### src/rtl/acc_cpu_pkg.sv
// Shared definitions for the accumulator CPU core: opcode encodings and FSM states.
package acc_cpu_pkg;

  localparam int OP_W = 4;

  localparam logic [OP_W-1:0] OP_ADD   = 4'h0;
  localparam logic [OP_W-1:0] OP_SUB   = 4'h1;
  localparam logic [OP_W-1:0] OP_STORE = 4'h2;
  localparam logic [OP_W-1:0] OP_LOAD  = 4'h3;
  localparam logic [OP_W-1:0] OP_LDI   = 4'h4;
  localparam logic [OP_W-1:0] OP_AND   = 4'h5;
  localparam logic [OP_W-1:0] OP_OR    = 4'h6;
  localparam logic [OP_W-1:0] OP_XOR   = 4'h7;
  localparam logic [OP_W-1:0] OP_NOT   = 4'h8;
  localparam logic [OP_W-1:0] OP_SHL   = 4'h9;
  localparam logic [OP_W-1:0] OP_SHR   = 4'hA;
  localparam logic [OP_W-1:0] OP_ADDM  = 4'hB;
  localparam logic [OP_W-1:0] OP_CMP   = 4'hC;
  localparam logic [OP_W-1:0] OP_ADC   = 4'hD;
  localparam logic [OP_W-1:0] OP_NOP   = 4'hE;
  localparam logic [OP_W-1:0] OP_CLR   = 4'hF;

  typedef enum logic [1:0] {
    S_IDLE = 2'd0,
    S_EXEC = 2'd1,
    S_DONE = 2'd2
  } state_e;

endpackage

### src/rtl/acc_cpu_if.sv
// Instruction handshake and architectural-state bus between a source and the core.
interface acc_cpu_if #(
  parameter int DATA_W = 4,
  parameter int ADDR_W = 4
);
  logic              ena;
  logic              instr_valid;
  logic              instr_ready;
  logic [3:0]        opcode;
  logic [DATA_W-1:0] operand;
  logic [ADDR_W-1:0] addr;
  logic [DATA_W-1:0] acc;
  logic              flag_c;
  logic              flag_z;
  logic              done;

  modport master (
    output ena, instr_valid, opcode, operand, addr,
    input  instr_ready, acc, flag_c, flag_z, done
  );

  modport slave (
    input  ena, instr_valid, opcode, operand, addr,
    output instr_ready, acc, flag_c, flag_z, done
  );
endinterface

### src/rtl/acc_cpu_alu.sv
// Combinational datapath: computes the result, flags and write strobes for one opcode.
module acc_cpu_alu
  import acc_cpu_pkg::*;
#(
  parameter int DATA_W = 4
) (
  input  logic [3:0]        opcode_i,
  input  logic [DATA_W-1:0] acc_i,
  input  logic [DATA_W-1:0] operand_i,
  input  logic [DATA_W-1:0] mem_i,
  input  logic              carry_i,
  output logic [DATA_W-1:0] result_o,
  output logic              carry_o,
  output logic              zero_o,
  output logic              wr_acc_o,
  output logic              wr_flags_o
);

  logic [DATA_W-1:0] add_b;
  logic              add_cin;
  logic [DATA_W:0]   sum;
  logic [DATA_W:0]   diff;

  // One shared adder serves ADD, ADDM and ADC; bit DATA_W is the carry out.
  assign add_b   = (opcode_i == OP_ADDM) ? mem_i : operand_i;
  assign add_cin = (opcode_i == OP_ADC) ? carry_i : 1'b0;
  assign sum     = {1'b0, acc_i} + {1'b0, add_b} + {{DATA_W{1'b0}}, add_cin};
  assign diff    = {1'b0, acc_i} - {1'b0, operand_i};

  // NOTE: every output gets a default before the case, so no path leaves one
  // unassigned and no latch is inferred.
  always_comb begin
    result_o   = acc_i;
    carry_o    = carry_i;
    wr_acc_o   = 1'b0;
    wr_flags_o = 1'b0;
    case (opcode_i)
      OP_ADD, OP_ADDM, OP_ADC: begin
        {carry_o, result_o} = sum;
        wr_acc_o   = 1'b1;
        wr_flags_o = 1'b1;
      end
      OP_SUB: begin
        {carry_o, result_o} = diff;
        wr_acc_o   = 1'b1;
        wr_flags_o = 1'b1;
      end
      OP_CMP: begin
        {carry_o, result_o} = diff;
        wr_flags_o = 1'b1;
      end
      OP_LOAD: begin
        result_o   = mem_i;
        wr_acc_o   = 1'b1;
        wr_flags_o = 1'b1;
      end
      OP_LDI: begin
        result_o   = operand_i;
        wr_acc_o   = 1'b1;
        wr_flags_o = 1'b1;
      end
      OP_AND, OP_OR, OP_XOR, OP_NOT: begin
        case (opcode_i)
          OP_AND:  result_o = acc_i & operand_i;
          OP_OR:   result_o = acc_i | operand_i;
          OP_XOR:  result_o = acc_i ^ operand_i;
          default: result_o = ~acc_i;
        endcase
        carry_o    = 1'b0;
        wr_acc_o   = 1'b1;
        wr_flags_o = 1'b1;
      end
      OP_SHL: begin
        result_o   = {acc_i[DATA_W-2:0], 1'b0};
        carry_o    = acc_i[DATA_W-1];
        wr_acc_o   = 1'b1;
        wr_flags_o = 1'b1;
      end
      OP_SHR: begin
        result_o   = {1'b0, acc_i[DATA_W-1:1]};
        carry_o    = acc_i[0];
        wr_acc_o   = 1'b1;
        wr_flags_o = 1'b1;
      end
      OP_CLR: begin
        result_o   = '0;
        carry_o    = 1'b0;
        wr_acc_o   = 1'b1;
        wr_flags_o = 1'b1;
      end
      default: ;
    endcase
  end

  // CMP leaves acc alone but still reports zero of the difference.
  assign zero_o = (result_o == '0);

endmodule

### src/rtl/acc_cpu_core.sv
// Accumulator CPU core: IDLE/EXEC/DONE handshake FSM, instruction latch,
// acc/flag registers and a flop-based data memory.
module acc_cpu_core
  import acc_cpu_pkg::*;
#(
  parameter int DATA_W = 4,
  parameter int ADDR_W = 4
) (
  input  logic      clk,
  input  logic      rst_n,
  acc_cpu_if.slave  bus
);

  localparam int DEPTH = 1 << ADDR_W;

  state_e            state_q, state_d;
  logic [3:0]        op_q;
  logic [DATA_W-1:0] operand_q;
  logic [ADDR_W-1:0] addr_q;
  logic [DATA_W-1:0] acc_q;
  logic              flag_c_q, flag_z_q;
  logic [DATA_W-1:0] mem_q [DEPTH];

  logic              ready, done, accept, exec;
  logic [DATA_W-1:0] alu_result, mem_rd;
  logic              alu_carry, alu_zero, alu_wr_acc, alu_wr_flags;

  always_ff @(posedge clk or negedge rst_n) begin
    if (!rst_n) state_q <= S_IDLE;
    else        state_q <= state_d;
  end

  always_comb begin
    state_d = state_q;
    ready   = 1'b0;
    done    = 1'b0;
    case (state_q)
      S_IDLE: begin
        ready = bus.ena;
        if (bus.instr_valid && bus.ena) state_d = S_EXEC;
      end
      S_EXEC:  state_d = S_DONE;
      S_DONE: begin
        done    = 1'b1;
        state_d = S_IDLE;
      end
      default: state_d = S_IDLE;
    endcase
  end

  assign accept = bus.instr_valid & ready;
  assign exec   = (state_q == S_EXEC);

  // NOTE: sequential state uses non-blocking assignments so every register
  // samples pre-edge values regardless of statement order.
  always_ff @(posedge clk or negedge rst_n) begin
    if (!rst_n) begin
      op_q      <= OP_NOP;
      operand_q <= '0;
      addr_q    <= '0;
    end else if (accept) begin
      op_q      <= bus.opcode;
      operand_q <= bus.operand;
      addr_q    <= bus.addr;
    end
  end

  assign mem_rd = mem_q[addr_q];

  acc_cpu_alu #(.DATA_W(DATA_W)) u_alu (
    .opcode_i   (op_q),
    .acc_i      (acc_q),
    .operand_i  (operand_q),
    .mem_i      (mem_rd),
    .carry_i    (flag_c_q),
    .result_o   (alu_result),
    .carry_o    (alu_carry),
    .zero_o     (alu_zero),
    .wr_acc_o   (alu_wr_acc),
    .wr_flags_o (alu_wr_flags)
  );

  always_ff @(posedge clk or negedge rst_n) begin
    if (!rst_n) begin
      acc_q    <= '0;
      flag_c_q <= 1'b0;
      flag_z_q <= 1'b0;
    end else if (exec) begin
      if (alu_wr_acc) acc_q <= alu_result;
      if (alu_wr_flags) begin
        flag_c_q <= alu_carry;
        flag_z_q <= alu_zero;
      end
    end
  end

  // NOTE: the memory is cleared by reset on purpose: software may LOAD any
  // word straight out of reset and must read zero, so it cannot map to a RAM macro.
  always_ff @(posedge clk or negedge rst_n) begin
    if (!rst_n) begin
      for (int i = 0; i < DEPTH; i++) mem_q[i] <= '0;
    end else if (exec && op_q == OP_STORE) begin
      mem_q[addr_q] <= acc_q;
    end
  end

  assign bus.instr_ready = ready;
  assign bus.done        = done;
  assign bus.acc         = acc_q;
  assign bus.flag_c      = flag_c_q;
  assign bus.flag_z      = flag_z_q;

endmodule

### src/flat_wrapper.sv
// flat-port wrapper written by rule: the top's interface ports become plain ports
module acc_cpu_core_flat import acc_cpu_pkg::*;
#(
  parameter int DATA_W = 4,
  parameter int ADDR_W = 4
)
  (clk, rst_n, bus_ena, bus_instr_valid, bus_opcode, bus_operand, bus_addr, bus_instr_ready, bus_acc, bus_flag_c, bus_flag_z, bus_done);
  acc_cpu_if #(.DATA_W(DATA_W), .ADDR_W(ADDR_W)) bus_i ();
  input  logic clk;
  input  logic rst_n;
  input wire logic [$bits(bus_i.ena)-1:0] bus_ena;
  input wire logic [$bits(bus_i.instr_valid)-1:0] bus_instr_valid;
  input wire logic [$bits(bus_i.opcode)-1:0] bus_opcode;
  input wire logic [$bits(bus_i.operand)-1:0] bus_operand;
  input wire logic [$bits(bus_i.addr)-1:0] bus_addr;
  output wire logic [$bits(bus_i.instr_ready)-1:0] bus_instr_ready;
  output wire logic [$bits(bus_i.acc)-1:0] bus_acc;
  output wire logic [$bits(bus_i.flag_c)-1:0] bus_flag_c;
  output wire logic [$bits(bus_i.flag_z)-1:0] bus_flag_z;
  output wire logic [$bits(bus_i.done)-1:0] bus_done;
  assign bus_i.ena = bus_ena;
  assign bus_i.instr_valid = bus_instr_valid;
  assign bus_i.opcode = bus_opcode;
  assign bus_i.operand = bus_operand;
  assign bus_i.addr = bus_addr;
  assign bus_instr_ready = bus_i.instr_ready;
  assign bus_acc = bus_i.acc;
  assign bus_flag_c = bus_i.flag_c;
  assign bus_flag_z = bus_i.flag_z;
  assign bus_done = bus_i.done;
  acc_cpu_core #(.DATA_W(DATA_W), .ADDR_W(ADDR_W)) u_core (.clk(clk), .rst_n(rst_n), .bus(bus_i));
endmodule
### config.mk
export PLATFORM = asap7
export DESIGN_NAME = acc_cpu_core_flat
export DESIGN_NICKNAME = d
export VERILOG_FILES = /design/src/rtl/acc_cpu_pkg.sv /design/src/rtl/acc_cpu_if.sv /design/src/rtl/acc_cpu_alu.sv /design/src/rtl/acc_cpu_core.sv /design/src/flat_wrapper.sv
export SDC_FILE = /design/constraint.sdc
export NUM_CORES = 1
export LEC_CHECK = 0
export BUFFER_PORTS_ARGS = -buffer_cell BUFx2_ASAP7_75t_R
export CAP_MARGIN = 20
export CORE_MARGIN = 1.5
export CORE_UTILIZATION = 40
export CORNER = TC
export CTS_CLUSTER_SIZE = 16
export DETAILED_ROUTE_END_ITERATION = 6
export GPL_ROUTABILITY_DRIVEN = 0
export PLACE_DENSITY = 0.66
export SETUP_SLACK_MARGIN = 30.0
export SLEW_MARGIN = 0
export SYNTH_ARGS = -nofsm -noshare
export SYNTH_HDL_FRONTEND = slang
export SYNTH_SLANG_ARGS = --single-unit
### constraint.sdc
# times in ps, capacitances in fF
create_clock -name clk -period 1250 [get_ports clk]
set_input_delay 250 -clock clk [delete_from_list [all_inputs] [get_ports clk]]
set_output_delay 250 -clock clk [all_outputs]
set_load 1 [all_outputs]
# Yosys cells after proc, flatten, opt, wreduce, memory -nomap -nowiden

Cells that the tools add are included.

Output and inout port bits: 8
Register bits: 84
Logic and storage cells: 84

Add/sub/neg operators: 3
Mux-type cells: 17
$lt $le $gt $ge: 2
Reduce and logical (&&, ||, !) cells: 16
Equality and inequality tests: 17
Bitwise logic cells: 6

Operator list:

| kind                                                                   | number |
|---|---|
| 64-bit bitwise mux                                                     | 1 |
| 4-bit one-hot mux with 8 select lines                                  | 1 |
| 4-bit equality test (second input constant)                            | 7 |
| 4-bit binary-select mux with 4-bit select                              | 1 |
| 4-bit demux with 4-bit select                                          | 1 |
| 4-bit by 3-bit equality test with 1-bit output (second input constant) | 4 |
| 4-bit two-way mux                                                      | 4 |
| 14-bit OR reduction                                                    | 1 |
| 13-bit OR reduction                                                    | 1 |
| 4-bit one-hot mux with 3 select lines                                  | 1 |
| 4-bit by 2-bit equality test with 1-bit output (second input constant) | 2 |
| 4-bit logical NOT                                                      | 2 |
| 4-bit by 4-bit adder with 5-bit output                                 | 1 |
| 5-bit by 1-bit adder with 5-bit output                                 | 1 |
| 5-bit >= comparator (second input constant)                            | 1 |
| 5-bit by 1-bit < comparator with 1-bit output (second input constant)  | 1 |
| 1-bit two-way mux                                                      | 5 |
| 4-bit inverter with 5-bit output                                       | 1 |
| 1-bit one-hot mux with 5 select lines                                  | 1 |
| 5-bit nonzero test                                                     | 1 |
| 5-bit OR reduction                                                     | 1 |
| 4-bit by 4-bit subtractor with 5-bit output                            | 1 |
| 4-bit bitwise AND                                                      | 1 |
| 4-bit by 1-bit equality test with 1-bit output (second input constant) | 1 |
| other kinds (16)                                                       | 19 |

# Logic depth before layout (Yosys ltp)

Gate-level depths: netlist of the first run.

Word-level depth: 9
Mapped depth: 19
Gate-level depth less buffers: 17

# Modules after synthesis

A second synthesis of the first run with hierarchy kept.

Cells, all modules: 598
Area total of the unflattened synthesis: 82.435 um^2

By module, submodules not included:

| module       | area an instance (um^2) | cells each | instances |
|---|---|---|---|
| acc_cpu_core | 66.820                  | 458        | 1 |
| acc_cpu_alu  | 15.615                  | 140        | 1 |

# Worst setup path before layout of the first run

Ideal clock, no wire load.

Path type: register to register
Start point: reg u_core.addr_q[0]
End point: reg u_core.acc_q[3] (netlist: u_core.bus.acc[3])
Clock period less this slack: 550.5 ps
Arrival time: 527.1 ps
Setup slack: 699.5 ps
Cell stages (with the launch flop): 19
Buffers on the path: 1
Cell sequence: DFFASRHQNx1 INVx1 BUFx2 OA211x2 OR3x1 AND3x1 AO21x1 NOR2x1 AO21x1 FAx1 INVx1 MAJx2 MAJx2 FAx1 INVx1 OA21x2 OA211x2 OR3x1 NAND2x1

Word-level cells in the longest chain between the ends: 8

RTL lines:

| what                                                     | line               | source |
|---|---|---|
| from (decl)                                              | acc_cpu_core.sv:19 | `logic [ADDR_W-1:0] addr_q;` |
| from (signal assigned)                                   | acc_cpu_core.sv:64 | `addr_q <= bus.addr;` |
| 4-bit inverter with 5-bit output (implied by the code) * | acc_cpu_core.sv:68 | `assign mem_rd = mem_q[addr_q];` |
| 4-bit binary-select mux with 4-bit select *              | acc_cpu_core.sv:68 |  |
| 4-bit two-way mux (implied by the code) * (2 in a row)   | acc_cpu_core.sv:68 |  |
| 4-bit two-way mux                                        | acc_cpu_alu.sv:25  | `assign add_b = (opcode_i == OP_ADDM) ? mem_i : operand_i;` |
| 4-bit by 4-bit adder with 5-bit output                   | acc_cpu_alu.sv:27  | `assign sum = {1'b0, acc_i} + {1'b0, add_b} + {{DATA_W{1'b0}}, add_cin};` |
| 5-bit by 1-bit adder with 5-bit output                   | acc_cpu_alu.sv:27  |  |
| 4-bit one-hot mux with 8 select lines *                  | acc_cpu_alu.sv:37  | `case (opcode_i)` |
| to (signal assigned)                                     | acc_cpu_core.sv:89 | `if (alu_wr_acc) acc_q <= alu_result;` |
| to (decl)                                                | acc_cpu_core.sv:20 | `logic [DATA_W-1:0] acc_q;` |

Every way passes the cells marked *; elsewhere a longest branch is shown, timed or not. The select of a mux whose other input is x is not followed.
A chain may end at the register's enable or synchronous reset.

# Worst setup path in the final report of the first run

Start point: reg u_core.addr_q[0]
End point: reg u_core.flag_z_q (netlist: u_core.bus.flag_z)

Word-level cells in the longest chain between the ends: 9

RTL lines:

| what                                                     | line               | source |
|---|---|---|
| 4-bit inverter with 5-bit output (implied by the code) * | acc_cpu_core.sv:68 |  |
| 4-bit binary-select mux with 4-bit select *              | acc_cpu_core.sv:68 |  |
| 4-bit two-way mux (implied by the code) * (2 in a row)   | acc_cpu_core.sv:68 |  |
| 4-bit two-way mux                                        | acc_cpu_alu.sv:25  |  |
| 4-bit by 4-bit adder with 5-bit output                   | acc_cpu_alu.sv:27  |  |
| 5-bit by 1-bit adder with 5-bit output                   | acc_cpu_alu.sv:27  |  |
| 4-bit one-hot mux with 8 select lines *                  | acc_cpu_alu.sv:37  |  |
| 4-bit logical NOT *                                      | acc_cpu_alu.sv:96  | `assign zero_o = (result_o == '0);` |
| to (signal assigned)                                     | acc_cpu_core.sv:92 | `flag_z_q <= alu_zero;` |
| to (decl)                                                | acc_cpu_core.sv:21 | `logic flag_c_q, flag_z_q;` |

Marked as above.

==> results of run 1 <==
## registers in the layout (all words and copies together) (netlist names)
signal and flops:
u_core.addr_q 4, u_core.operand_q 4, u_core.bus.flag_c 1, u_core.state_q 2
u_core.op_q 4, u_core.mem_q 64, u_core.bus.flag_z 1, u_core.bus.acc 4
## per-layer routing
metal	share of wire (%)	up-vias
M7	0	-
M4	9.8	35
M2	39	3373
M6	0	0
M5	1.9	0
M3	49	431
M1	-	2135
## synthesized netlist by cell type (3+ instances only)
cell type    count  area share, %
AO221x1          4           0.73
AO21x1          54            5.9
NOR2x1          25            2.7
OR2x2            4           0.44
MAJx2            4           0.65
OR3x1           21            2.3
OA22x2           3           0.55
XOR2x2           4           0.80
DFFASRHQNx1     84             40
OA21x2          80             10
AOI21x1          6           0.87
FAx1             4            1.0
AOI211x1         5            1.1
AND2x2          22            2.4
AND4x1           7           0.89
XNOR2x2          4           0.80
INVx1           50            2.7
AO32x1           4           0.58
NAND2x1         97             11
OA211x2         28            4.1
BUFx3            9           0.98
OR4x1           11            1.4
BUFx2           27            2.5
AND3x1          17            1.9
OAI21x1          6           0.87
## report_power, final
group | total [mW] | switching (mW) | internal (mW)
logic | 0.147 | 0.0769 | 0.0697
registers | 0.0927 | 0.0208 | 0.0719
clock network | 0.0480 | 0.0277 | 0.0203
total | 0.287 | 0.125 | 0.162
## kinds of logic after synthesis
| group | synth area share, % |
|---|---|
| DFF | 39.68 |
| and+or+nand+nor | 23.04 |
| xor gates and xnor gates | 1.599 |
| other | 0.05451 |
| buffers and inverters | 6.922 |
| AOI/OAI and AO/OA | 27.03 |
| adders and majority gates | 1.672 |
## final cells by class
| cell class | instances | area [um^2] | share of cell area (%) |
|---|---|---|---|
| multi-input combinational | 423 | 42.81 | 48.97 |
| sequential | 84 | 31.84 | 36.43 |
| tie | 84 | 3.674 | 4.204 |
| tap | 104 | 3.033 | 3.470 |
| inverter | 51 | 2.245 | 2.569 |
| timing repair buffer | 29 | 2.202 | 2.519 |
| clock buffer | 12 | 1.341 | 1.535 |
| clock inverter | 3 | 0.2624 | 0.3003 |
## worst min-delay path, delay by kind of cell, from the launching register on
kind	cells	cell delay, ps
flip-flops	1	60
AO/OA/AOI/OAI	1	16
AND/OR/NAND/NOR	1	10
## worst max-delay path by stage
stage          cells past startpoint           endpoint  slack (ps)
2_1_floorplan                     18  u_core.bus.acc[3]         700
3_3_place_gp                      17  u_core.bus.acc[3]         574
3_5_place_dp                      16  u_core.bus.flag_z         558
4_1_cts                           16  u_core.bus.flag_z         553
5_1_grt                           16  u_core.bus.flag_z         525
6_report                          16  u_core.bus.flag_z         546
## stage by stage
| stage | power (mW) | instances | area (um^2) | setup slack (ps) |
|---|---|---|---|---|
| after floorplan | 0.2195 | 681 | 83.88 | 699.5 |
| after global placement | 0.2386 | 775 | 85.80 | 573.6 |
| after detailed placement | 0.2396 | 775 | 85.80 | 558.2 |
| after CTS | 0.2870 | 790 | 87.41 | 552.6 |
| after global routing | 0.2977 | 790 | 87.41 | 524.6 |
| final | 0.2874 | 790 | 87.41 | 545.8 |
==> summary.log, run 1 <==
INFO  outcome        status=complete, no violations
INFO  die            overall_die_height=17.16um
INFO  pwr            ir_worst_vdd=0.0008336V
INFO  grt            busiest_layer=M2
INFO  sta            timing.slew.headroom=36.88%
INFO  clocking       htree_num_levels=3
INFO  die            io_pins=24
INFO  grt            grt_max_degree=61
INFO  setup_path     timing.critical_path.required=1300ps
INFO  setup_path     critical_path.top_delay_family=compound AO/OA/AOI/OAI gates
INFO  drt            total_routed_length=1.773mm
INFO  setup_path     critPathCaptureType=register
INFO  setup_path     critPathArrivalTime=754ps
INFO  cells_and_area post-route-util=44.00%
INFO  sta            min_period_over_period=56.34%
INFO  place          port_buffers=23
INFO  die            dieWidth=17.16um
INFO  logic_synthesis post_synth_num_cell_types=40
INFO  die            overall_die_area=294.6um^2
INFO  clocking       cts_max_path_buffers=2
INFO  setup_path     timing.reg2reg.worst_path_depth=16
INFO  logic_synthesis netlist_instances=598
INFO  cells_and_area final_net_count=702
INFO  sta            finalSetupViolCount=0
INFO  drt            detail_route.vias_per_cell=7.562
INFO  cells_and_area final_layout_size_suffix_gt1_share=29.30%
INFO  logic_synthesis synth.yosys.seq_area_share=39.68%
INFO  grt            grt_pass1_vias=5063
INFO  drt            m3RoutedLength=877um
INFO  setup_path     timing.critical_path.cells=INVx1 -> OA211x2 -> OR3x1 -> AND3x1 -> AO21x1 -> NOR2x1 -> AO21x1 -> FAx1 -> FAx1 -> INVx1 -> AND3x1 -> AO33x2 -> OR3x1 -> OA21x2 -> OAI21x1 -> AO31x2
INFO  clocking       tritoncts=built
INFO  drt            m4_wire_len=174um
INFO  cells_and_area layout.cells.most_common=NAND2x1
INFO  drt            detailroute.via_count=5974
INFO  min_path       timing.hold.worst_path_depth=2
INFO  clocking       cts_hold_repair.buffers=0
INFO  sta            tightest_slew=202.0ps
INFO  logic_synthesis synth_warnings=1
INFO  sta            clock_skew=4.617ps
INFO  clocking       clk-insertion-delay-late=66ps
INFO  logic_synthesis syn_area=80.25um^2
INFO  sta            timing_max_transition_violations_final=0
INFO  setup_path     crit_path_class=register to register
INFO  sta            final-hold-violation-count=0
INFO  min_path       worst_hold_start=u_core.mem_q[63]
INFO  drt            wire_per_inst=2.244um
INFO  place          detailed_place_hpwl=1.222mm
INFO  drt            m2Wirelength=688um
INFO  die            start_util=40.40%
INFO  clocking       clk_pin_slew=26ps
INFO  grt            grt.total_usage=7.175%
INFO  clocking       tritoncts.num_buffers=9
INFO  setup_path     critical_path.max_stage_delay=135ps
INFO  drt            detail_route.drc_violations=0
INFO  setup_path     r2r-start=u_core.addr_q[0]
INFO  sta            rsz0062_at_grt=false
INFO  logic_synthesis synth.avg_cell_area=0.1342um^2
INFO  setup_path     critical_path.reg2reg.endpoint=u_core.bus.flag_z
INFO  min_path       min_delay_worst_endpoint=u_core.mem_q[63]
INFO  setup_path     crit_path_start_kind=register
INFO  pwr            cellPowerDensity=3288mW/mm^2
INFO  drt            first_iter_violations=175
INFO  pwr            p_leak=59.92nW
INFO  logic_synthesis ys_ff_latch=84
INFO  clocking       tritoncts_num_sinks=84
INFO  sta            total_negative_setup_slack=0ps
INFO  cells_and_area commonest_cells_after_routing_fill_and_taps_aside=NAND2x1 (97), DFFASRHQNx1 (84), TIEHIx1 (84), OA21x2 (80), AO21x1 (54)
INFO  clocking       cts-root-buf=BUFx4
INFO  grt            grt.overflow.total=0
INFO  cells_and_area fill_count=1019
INFO  logic_synthesis dominantRegCellSynth=DFFASRHQNx1
INFO  grt            grt_pass1_wl=2.747mm
INFO  setup_path     regToRegSetupSlack=546ps
INFO  grt            global_route_m3_usage=13.82%
INFO  clocking       post_cts_resized=0
INFO  setup_path     path_max_fanout=25
INFO  sta            finalHoldWorstSlack=68.35ps
INFO  setup_path     timing.critical_path.buf_inv=2
INFO  sta            min_period=704.2ps
INFO  cells_and_area antennaDiodeCount=0
INFO  setup_path     worstSetupStartpoint=u_core.addr_q[0]
INFO  cells_and_area area_delta_synth_final=8.921%
INFO  logic_synthesis ys_async_sr_fraction=100.0%
INFO  drt            final_antenna_net_count=0
INFO  job            max_cap_violations=0
INFO  grt            m4_usage=1.359%
INFO  grt            gr_util_m2=18.02%
INFO  drt            drt_pre_antenna_iters=3
INFO  min_path       hold_class=register to register
INFO  clocking       cts_setup_buffers=0
INFO  setup_path     worst_path_max_delay_cell=DFFASRHQNx1
INFO  sta            fmax=1420MHz
INFO  die            placeableCoreArea=198.6um^2
INFO  die            row_count=52
Note: power is estimated with default switching activity, not from simulation.
==> run 2, diff against run 1 <==
==> constraint.sdc (replaced) <==
# times in ps, capacitances in fF
create_clock -name clk -period 700 [get_ports clk]
set_input_delay 140 -clock clk [delete_from_list [all_inputs] [get_ports clk]]
set_output_delay 140 -clock clk [all_outputs]
set_load 1 [all_outputs]
==> summary.log, run 2 (synthesis results as in run 1) <==
INFO  cells_and_area commonest_cells_after_routing_fill_and_taps_aside=NAND2x1 (97), DFFASRHQNx1 (84), TIEHIx1 (84), OA21x2 (80), AO21x1 (54)
INFO  cells_and_area registers.top_by_ff_count=u_core.mem_q
INFO  sta            total_negative_setup_slack=0ps [unchanged]
INFO  sta            rsz0062_at_grt=false
INFO  cells_and_area largest_register_ff_count=64 [unchanged]
INFO  clocking       clk_pin_slew=27ps [+2 ps]
INFO  drt            final_antenna_net_count=0 [unchanged]
INFO  clocking       cts-root-buf=BUFx4
INFO  setup_path     crit_path_class=register to register
INFO  min_path       hold_class=register to register
INFO  setup_path     timing.reg2reg.worst_path_depth=18 [+2]
INFO  clocking       post_cts_resized=0 [unchanged]
INFO  pwr            power.share.clock=18.0% [+1.3 points]
INFO  min_path       timing.hold.worst_path_depth=2 [unchanged]
INFO  clocking       tritoncts.num_buffers=9 [unchanged]
INFO  setup_path     worstSetupStartpoint=u_core.addr_q[1]
INFO  cells_and_area post-route-util=44.54% [+0.54 points]
INFO  grt            grt_max_degree=57 [-6.6%]
INFO  setup_path     critPathCaptureType=register
INFO  clocking       cts_hold_repair.buffers=0 [unchanged]
INFO  die            dieWidth=17.16um [unchanged]
INFO  pwr            p_leak=61.15nW [+2.1%]
INFO  clocking       cts_setup_buffers=0 [unchanged]
INFO  pwr            cellPowerDensity=5855mW/mm^2 [+78%]
INFO  drt            drt_pre_antenna_iters=4 [+1]
INFO  setup_path     crit_path_start_kind=register
INFO  place          detailed_place_hpwl=1.220mm [-0.16%]
INFO  sta            clock_skew=5.723ps [+1.106 ps]
INFO  die            placeableCoreArea=198.6um^2 [unchanged]
INFO  setup_path     timing.critical_path.required=749ps [-551 ps]
INFO  job            max_cap_violations=0 [unchanged]
INFO  setup_path     path_max_fanout=55 [+120%]
INFO  die            overall_die_area=294.6um^2 [unchanged]
INFO  place          dpl-instance-area=86.44um^2 [+0.75%]
INFO  clocking       tritoncts=built
INFO  drt            detail_route.drc_violations=0 [unchanged]
INFO  pwr            power_report.internal_total=292.8uW [+81%]
INFO  setup_path     critical_path.reg2reg.endpoint=u_core.bus.flag_z
INFO  setup_path     r2r-start=u_core.addr_q[1]
INFO  sta            timing_max_transition_violations_final=0 [unchanged]
INFO  grt            grt.overflow.total=0 [unchanged]
INFO  pwr            net-switching-power=225.1uW [+80%]
INFO  sta            min_period=617.2ps [-87.05 ps]
INFO  pwr            power.share.combinational=52.5% [+1.4 points]
INFO  pwr            p_sw_share=43.46% [-0.17 points]
INFO  sta            finalSetupViolCount=0 [unchanged]
INFO  clocking       clk-insertion-delay-late=67ps [about the same]
INFO  sta            tightest_slew=194.7ps [-7.274 ps]
INFO  drt            total_routed_length=1.729mm [-2.5%]
INFO  drt            first_iter_violations=181 [+3.4%]
INFO  cells_and_area area_delta_synth_final=10.25%
INFO  drt            detail_route.vias_per_cell=7.376 [-2.5%]
INFO  clocking       cts_max_path_buffers=2 [unchanged]
INFO  pwr            seq_power_share=29.6% [-2.7 points]
INFO  cells_and_area final_net_count=708 [+0.85%]
INFO  die            row_count=52 [unchanged]
INFO  grt            grt_pass1_wl=2.722mm [-0.91%]
INFO  die            overall_die_height=17.16um [unchanged]
INFO  grt            grt_pass1_vias=5174 [+2.2%]
INFO  grt            grt.total_usage=7.081% [-0.094 points]
INFO  outcome        status=complete, no violations
INFO  sta            min_period_over_period=88.17% [+32 points]
INFO  clocking       htree_num_levels=3 [unchanged]
INFO  cells_and_area finalInstanceArea=88.47um^2 [+1.2%]
INFO  setup_path     regToRegSetupSlack=83ps [-463 ps]
INFO  sta            timing.slew.headroom=39.15% [+2.3 points]
INFO  sta            final-hold-violation-count=0 [unchanged]
INFO  cells_and_area layout.cells.most_common=NAND2x1
INFO  min_path       min_delay_worst_endpoint=u_core.mem_q[43]
INFO  drt            wire_per_inst=2.169um [-3.3%]
INFO  drt            detailroute.via_count=5879 [-1.6%]
INFO  die            start_util=40.40% [unchanged]
INFO  cells_and_area antennaDiodeCount=0 [unchanged]
INFO  pwr            ir_worst_vdd=0.002171V [+160%]
INFO  min_path       worst_hold_start=u_core.mem_q[43]
INFO  setup_path     critPathArrivalTime=666ps [-89 ps]
INFO  place          port_buffers=23 [unchanged]
INFO  cells_and_area final_layout_size_suffix_gt1_share=30.01% [+0.71 points]
INFO  clocking       tritoncts_num_sinks=84 [unchanged]
INFO  die            io_pins=24 [unchanged]
INFO  sta            fmax=1620MHz [+14%]
## run 2: cell type report
cell class              instances  area (um^2)
fillers                       978        110.2
multi-input cells             423        42.81
flip-flops and latches         84        31.84
tie cells                      84        3.674
well taps                     104        3.033
repair buffers                 35        2.843
inverters                      51        2.245
clock buffers                  11        1.327
clock inverters                 5       0.6998
## run 2: per-stage QoR
stage	hold WS [ps]	total power, mW	instances	setup slack, ps
final	69.73	0.5180	797	82.82
after global placement	70.57	0.4246	781	111.0
after CTS	70.07	0.5186	797	99.91
after floorplan	67.59	0.3919	681	149.5
after detailed placement	70.69	0.4266	781	101.2
after global routing	72.40	0.5372	797	76.07
## run 2: power by group through the flow
stage	clock [mW]	sequential, mW	combinational, mW
finish	0.0932	0.153	0.272
global route	0.0989	0.155	0.284
floorplan	0	0.150	0.242
CTS	0.0943	0.153	0.271
detailed placement	0	0.156	0.271
global placement	0	0.156	0.269
## run 2: worst max path at each step
stage               slack (ps)  depth (start not counted)                end
floorplan                  150                         18  u_core.bus.acc[3]
global placement           111                         18  u_core.bus.acc[3]
detailed placement         101                         18  u_core.bus.acc[3]
CTS                        100                         18  u_core.bus.flag_z
global route                76                         18  u_core.bus.flag_z
finish                      83                         18  u_core.bus.flag_z
## run 2: worst max-delay path: stages (launching register included)
cell	delay [ps]
DFFASRHQNx1	85
BUFx10	43
NAND2x1	28
OA211x2	30
OR3x1	17
AND3x1	24
AO21x1	27
NOR2x1	15
AO21x1	29
FAx1	38
INVx1	20
MAJx2	33
MAJx2	30
FAx1	44
INVx1	14
OA21x2	22
OA211x2	28
OA211x2	27
AO31x2	21
## run 2: per-layer routing
| layer | routed length, um | global-route usage (%) | part of all wire [%] |
|---|---|---|---|
| M2 | 673 | 17.49 | 39 |
| M6 | 0 | 0 | 0 |
| M5 | 35 | 1.484 | 2.0 |
| M4 | 162 | 1.621 | 9.4 |
| M7 | 0 | 0 | 0 |
| M3 | 857 | 13.86 | 50 |
==> run 3, diff against run 2 <==
--- a/config.mk
+++ b/config.mk
@@ -13,7 +13,9 @@
 export CTS_CLUSTER_SIZE = 16
 export DETAILED_ROUTE_END_ITERATION = 6
 export GPL_ROUTABILITY_DRIVEN = 0
+export HOLD_SLACK_MARGIN = 5.0
 export PLACE_DENSITY = 0.66
+export REMOVE_ABC_BUFFERS = 1
 export SETUP_SLACK_MARGIN = 30.0
 export SLEW_MARGIN = 0
 export SYNTH_ARGS = -nofsm -noshare
==> summary.log, run 3 (synthesis results as in run 1) <==
INFO  outcome        status=complete, no violations
INFO  clocking       cts_hold_repair.buffers=0 [unchanged]
INFO  setup_path     timing.critical_path.cells=BUFx6f -> INVx2 -> OAI21x1 -> AO21x1 -> AO21x1 -> AO21x1 -> NOR2x1 -> AO21x1 -> FAx1 -> INVx1 -> MAJx2 -> MAJx2 -> FAx1 -> INVx1 -> OA21x2 -> OA211x2 -> OA211x2 -> AO31x2
INFO  setup_path     regToRegSetupSlack=91ps [+8 ps]
INFO  clocking       tritoncts=built
INFO  cells_and_area final_layout_size_suffix_gt1_share=29.81% [-0.20 points]
INFO  setup_path     crit_path_class=register to register
INFO  pwr            ir_worst_vdd=0.001418V [-35%]
INFO  min_path       worst_hold_start=u_core.mem_q[15]
INFO  cells_and_area area_delta_synth_final=9.939%
INFO  place          detailed_place_hpwl=1.190mm [-2.4%]
INFO  drt            first_iter_violations=248 [+37%]
INFO  die            row_count=52 [unchanged]
INFO  min_path       hold_class=register to register
INFO  drt            total_routed_length=1.722mm [-0.40%]
INFO  cells_and_area largest_register_ff_count=64 [unchanged]
INFO  drt            detail_route.vias_per_cell=7.335 [-0.57%]
INFO  cells_and_area stdcell_count=795 [-0.25%]
INFO  cells_and_area registers.top_by_ff_count=u_core.mem_q
INFO  setup_path     critical_path.reg2reg.endpoint=u_core.bus.flag_z
INFO  clocking       tritoncts.num_buffers=9 [unchanged]
INFO  min_path       min_delay_worst_endpoint=u_core.mem_q[15]
INFO  sta            clock_skew=5.635ps [-0.08834 ps]
INFO  clocking       post_cts_resized=0 [unchanged]
INFO  grt            grt_pass1_wl=2.710mm [-0.44%]
INFO  cells_and_area ff_latch_area=31.84um^2 [unchanged]
INFO  job            max_cap_violations=0 [unchanged]
INFO  sta            timing.slew.headroom=31.57% [-7.6 points]
INFO  place          placed_cells=779 [-0.26%]
INFO  sta            timing_max_transition_violations_final=0 [unchanged]
INFO  clocking       clk_pin_slew=28ps [about the same]
INFO  min_path       timing.hold.worst_path_depth=2 [unchanged]
INFO  die            placeableCoreArea=198.6um^2 [unchanged]
INFO  cells_and_area fill_count=977 [-0.10%]
INFO  clocking       htree_num_levels=3 [unchanged]
INFO  clocking       cts-root-buf=BUFx4
INFO  drt            detail_route.drc_violations=0 [unchanged]
INFO  cells_and_area antennaDiodeCount=0 [unchanged]
INFO  die            overall_die_height=17.16um [unchanged]
INFO  setup_path     crit_path_frequent_cell=AO21x1
INFO  sta            rsz0062_at_grt=false
INFO  cells_and_area final_net_count=706 [-0.28%]
INFO  cells_and_area multi_input_area=42.81um^2 [unchanged]
INFO  cells_and_area commonest_cells_after_routing_fill_and_taps_aside=NAND2x1 (97), DFFASRHQNx1 (84), TIEHIx1 (84), OA21x2 (80), AO21x1 (54)
INFO  setup_path     worst_path_max_delay_cell=DFFASRHQNx1
INFO  setup_path     timing.critical_path.required=751ps [+2 ps]
INFO  drt            detailroute.via_count=5831 [-0.82%]
INFO  sta            fmax=1643MHz [+1.4%]
INFO  setup_path     path_max_fanout=60 [+9.1%]
INFO  clocking       cts_max_path_buffers=2 [unchanged]
INFO  setup_path     critPathCaptureType=register
INFO  die            io_pins=24 [unchanged]
INFO  setup_path     crit_path_start_kind=register
INFO  setup_path     r2r-start=u_core.addr_q[1]
INFO  drt            final_antenna_net_count=0 [unchanged]
INFO  cells_and_area layout.cells.most_common=NAND2x1
INFO  drt            wire_per_inst=2.166um [-0.15%]
INFO  pwr            p_leak=60.77nW [-0.63%]
INFO  place          port_buffers=23 [unchanged]
INFO  sta            final.setup.worst_slack=91.22ps [+8.401 ps]
INFO  sta            min_period_over_period=86.97% [-1.2 points]
INFO  die            dieWidth=17.16um [unchanged]
INFO  sta            final-hold-violation-count=0 [unchanged]
INFO  grt            grt_max_degree=61 [+7.0%]
INFO  cells_and_area post-route-util=44.41% [-0.12 points]
INFO  setup_path     critPathArrivalTime=660ps [-6 ps]
INFO  grt            grt.total_usage=6.966% [-0.12 points]
INFO  clocking       cts_setup_buffers=0 [unchanged]
INFO  grt            grt_pass1_vias=5136 [-0.73%]
INFO  drt            drt_pre_antenna_iters=4 [unchanged]
INFO  die            overall_die_area=294.6um^2 [unchanged]
INFO  setup_path     timing.reg2reg.worst_path_depth=18 [unchanged]
INFO  sta            min_period=608.8ps [-8.401 ps]
INFO  sta            tightest_slew=219.0ps [+24.26 ps]
INFO  clocking       tritoncts_num_sinks=84 [unchanged]
INFO  die            start_util=40.40% [unchanged]
INFO  grt            grt.overflow.total=0 [unchanged]
INFO  place          dp_worst_setup_slack=109.3ps [+8.100 ps]
INFO  setup_path     critical_path.max_stage_delay=63ps [-22 ps]
INFO  clocking       clk-insertion-delay-late=68ps [about the same]
INFO  pwr            cellPowerDensity=5855mW/mm^2 [about the same]
INFO  sta            finalSetupViolCount=0 [unchanged]
[run 3: per-stage QoR]
step	hold slack, ps	instance area (um^2)	power [mW]	setup TNS [ps]
finish	69.33	88.22	0.5166	0
global route	70.69	88.22	0.5358	0
CTS	69.68	88.22	0.5172	0
detailed placement	70.67	86.21	0.4253	0
global placement	71.23	86.21	0.4237	0
floorplan	67.59	80.57	0.3764	-75.32
[run 3: how the worst max path moves through the flow]
| stage | startpoint | end | slack [ps] | cells past startpoint |
|---|---|---|---|---|
| final | u_core.addr_q[1] | u_core.bus.flag_z | 91 | 18 |
| after CTS | u_core.addr_q[1] | u_core.bus.flag_z | 107 | 18 |
| after floorplan | u_core.addr_q[1] | u_core.bus.acc[3] | -36 | 17 |
| after global placement | u_core.addr_q[1] | u_core.bus.acc[3] | 118 | 18 |
| after global routing | u_core.addr_q[1] | u_core.bus.acc[3] | 69 | 18 |
| after detailed placement | u_core.addr_q[1] | u_core.bus.acc[3] | 109 | 18 |
[run 3: area by class of cell]
| cell class | instances | share of cell area [%] |
|---|---|---|
| clock inverters | 5 | 0.8098 |
| multi-input cells | 423 | 48.52 |
| tie cells | 84 | 4.165 |
| repair buffers | 33 | 2.958 |
| well taps | 104 | 3.437 |
| inverters | 51 | 2.545 |
| clock buffers | 11 | 1.471 |
| flip-flops and latches | 84 | 36.09 |
[run 3: report_power, final]
group,switching (mW),total (mW),internal [mW]
registers,0.0252,0.153,0.128
clock network,0.0546,0.0929,0.0383
logic,0.146,0.270,0.124
total,0.226,0.517,0.290
[run 3: per-layer routing]
| layer | part of all wire, % | global-route usage [%] | vias to the layer above | wire length [um] |
|---|---|---|---|---|
| M1 | - | - | 2143 | - |
| M3 | 52 | 14.49 | 344 | 888 |
| M4 | 8.3 | 1.503 | 30 | 143 |
| M5 | 1.7 | 1.362 | 0 | 29 |
| M7 | 0 | 0 | - | 0 |
| M2 | 38 | 16.34 | 3314 | 661 |
| M6 | 0 | 0 | 0 | 0 |
[run 3: critical path: cells and delay by family (launching register included)]
family / cells / cell delay (ps)
adders and majority gates: 4 / 144
and+or+nand+nor: 1 / 13
DFF: 1 / 63
buffers and inverters: 4 / 125
AOI/OAI and AO/OA: 9 / 220
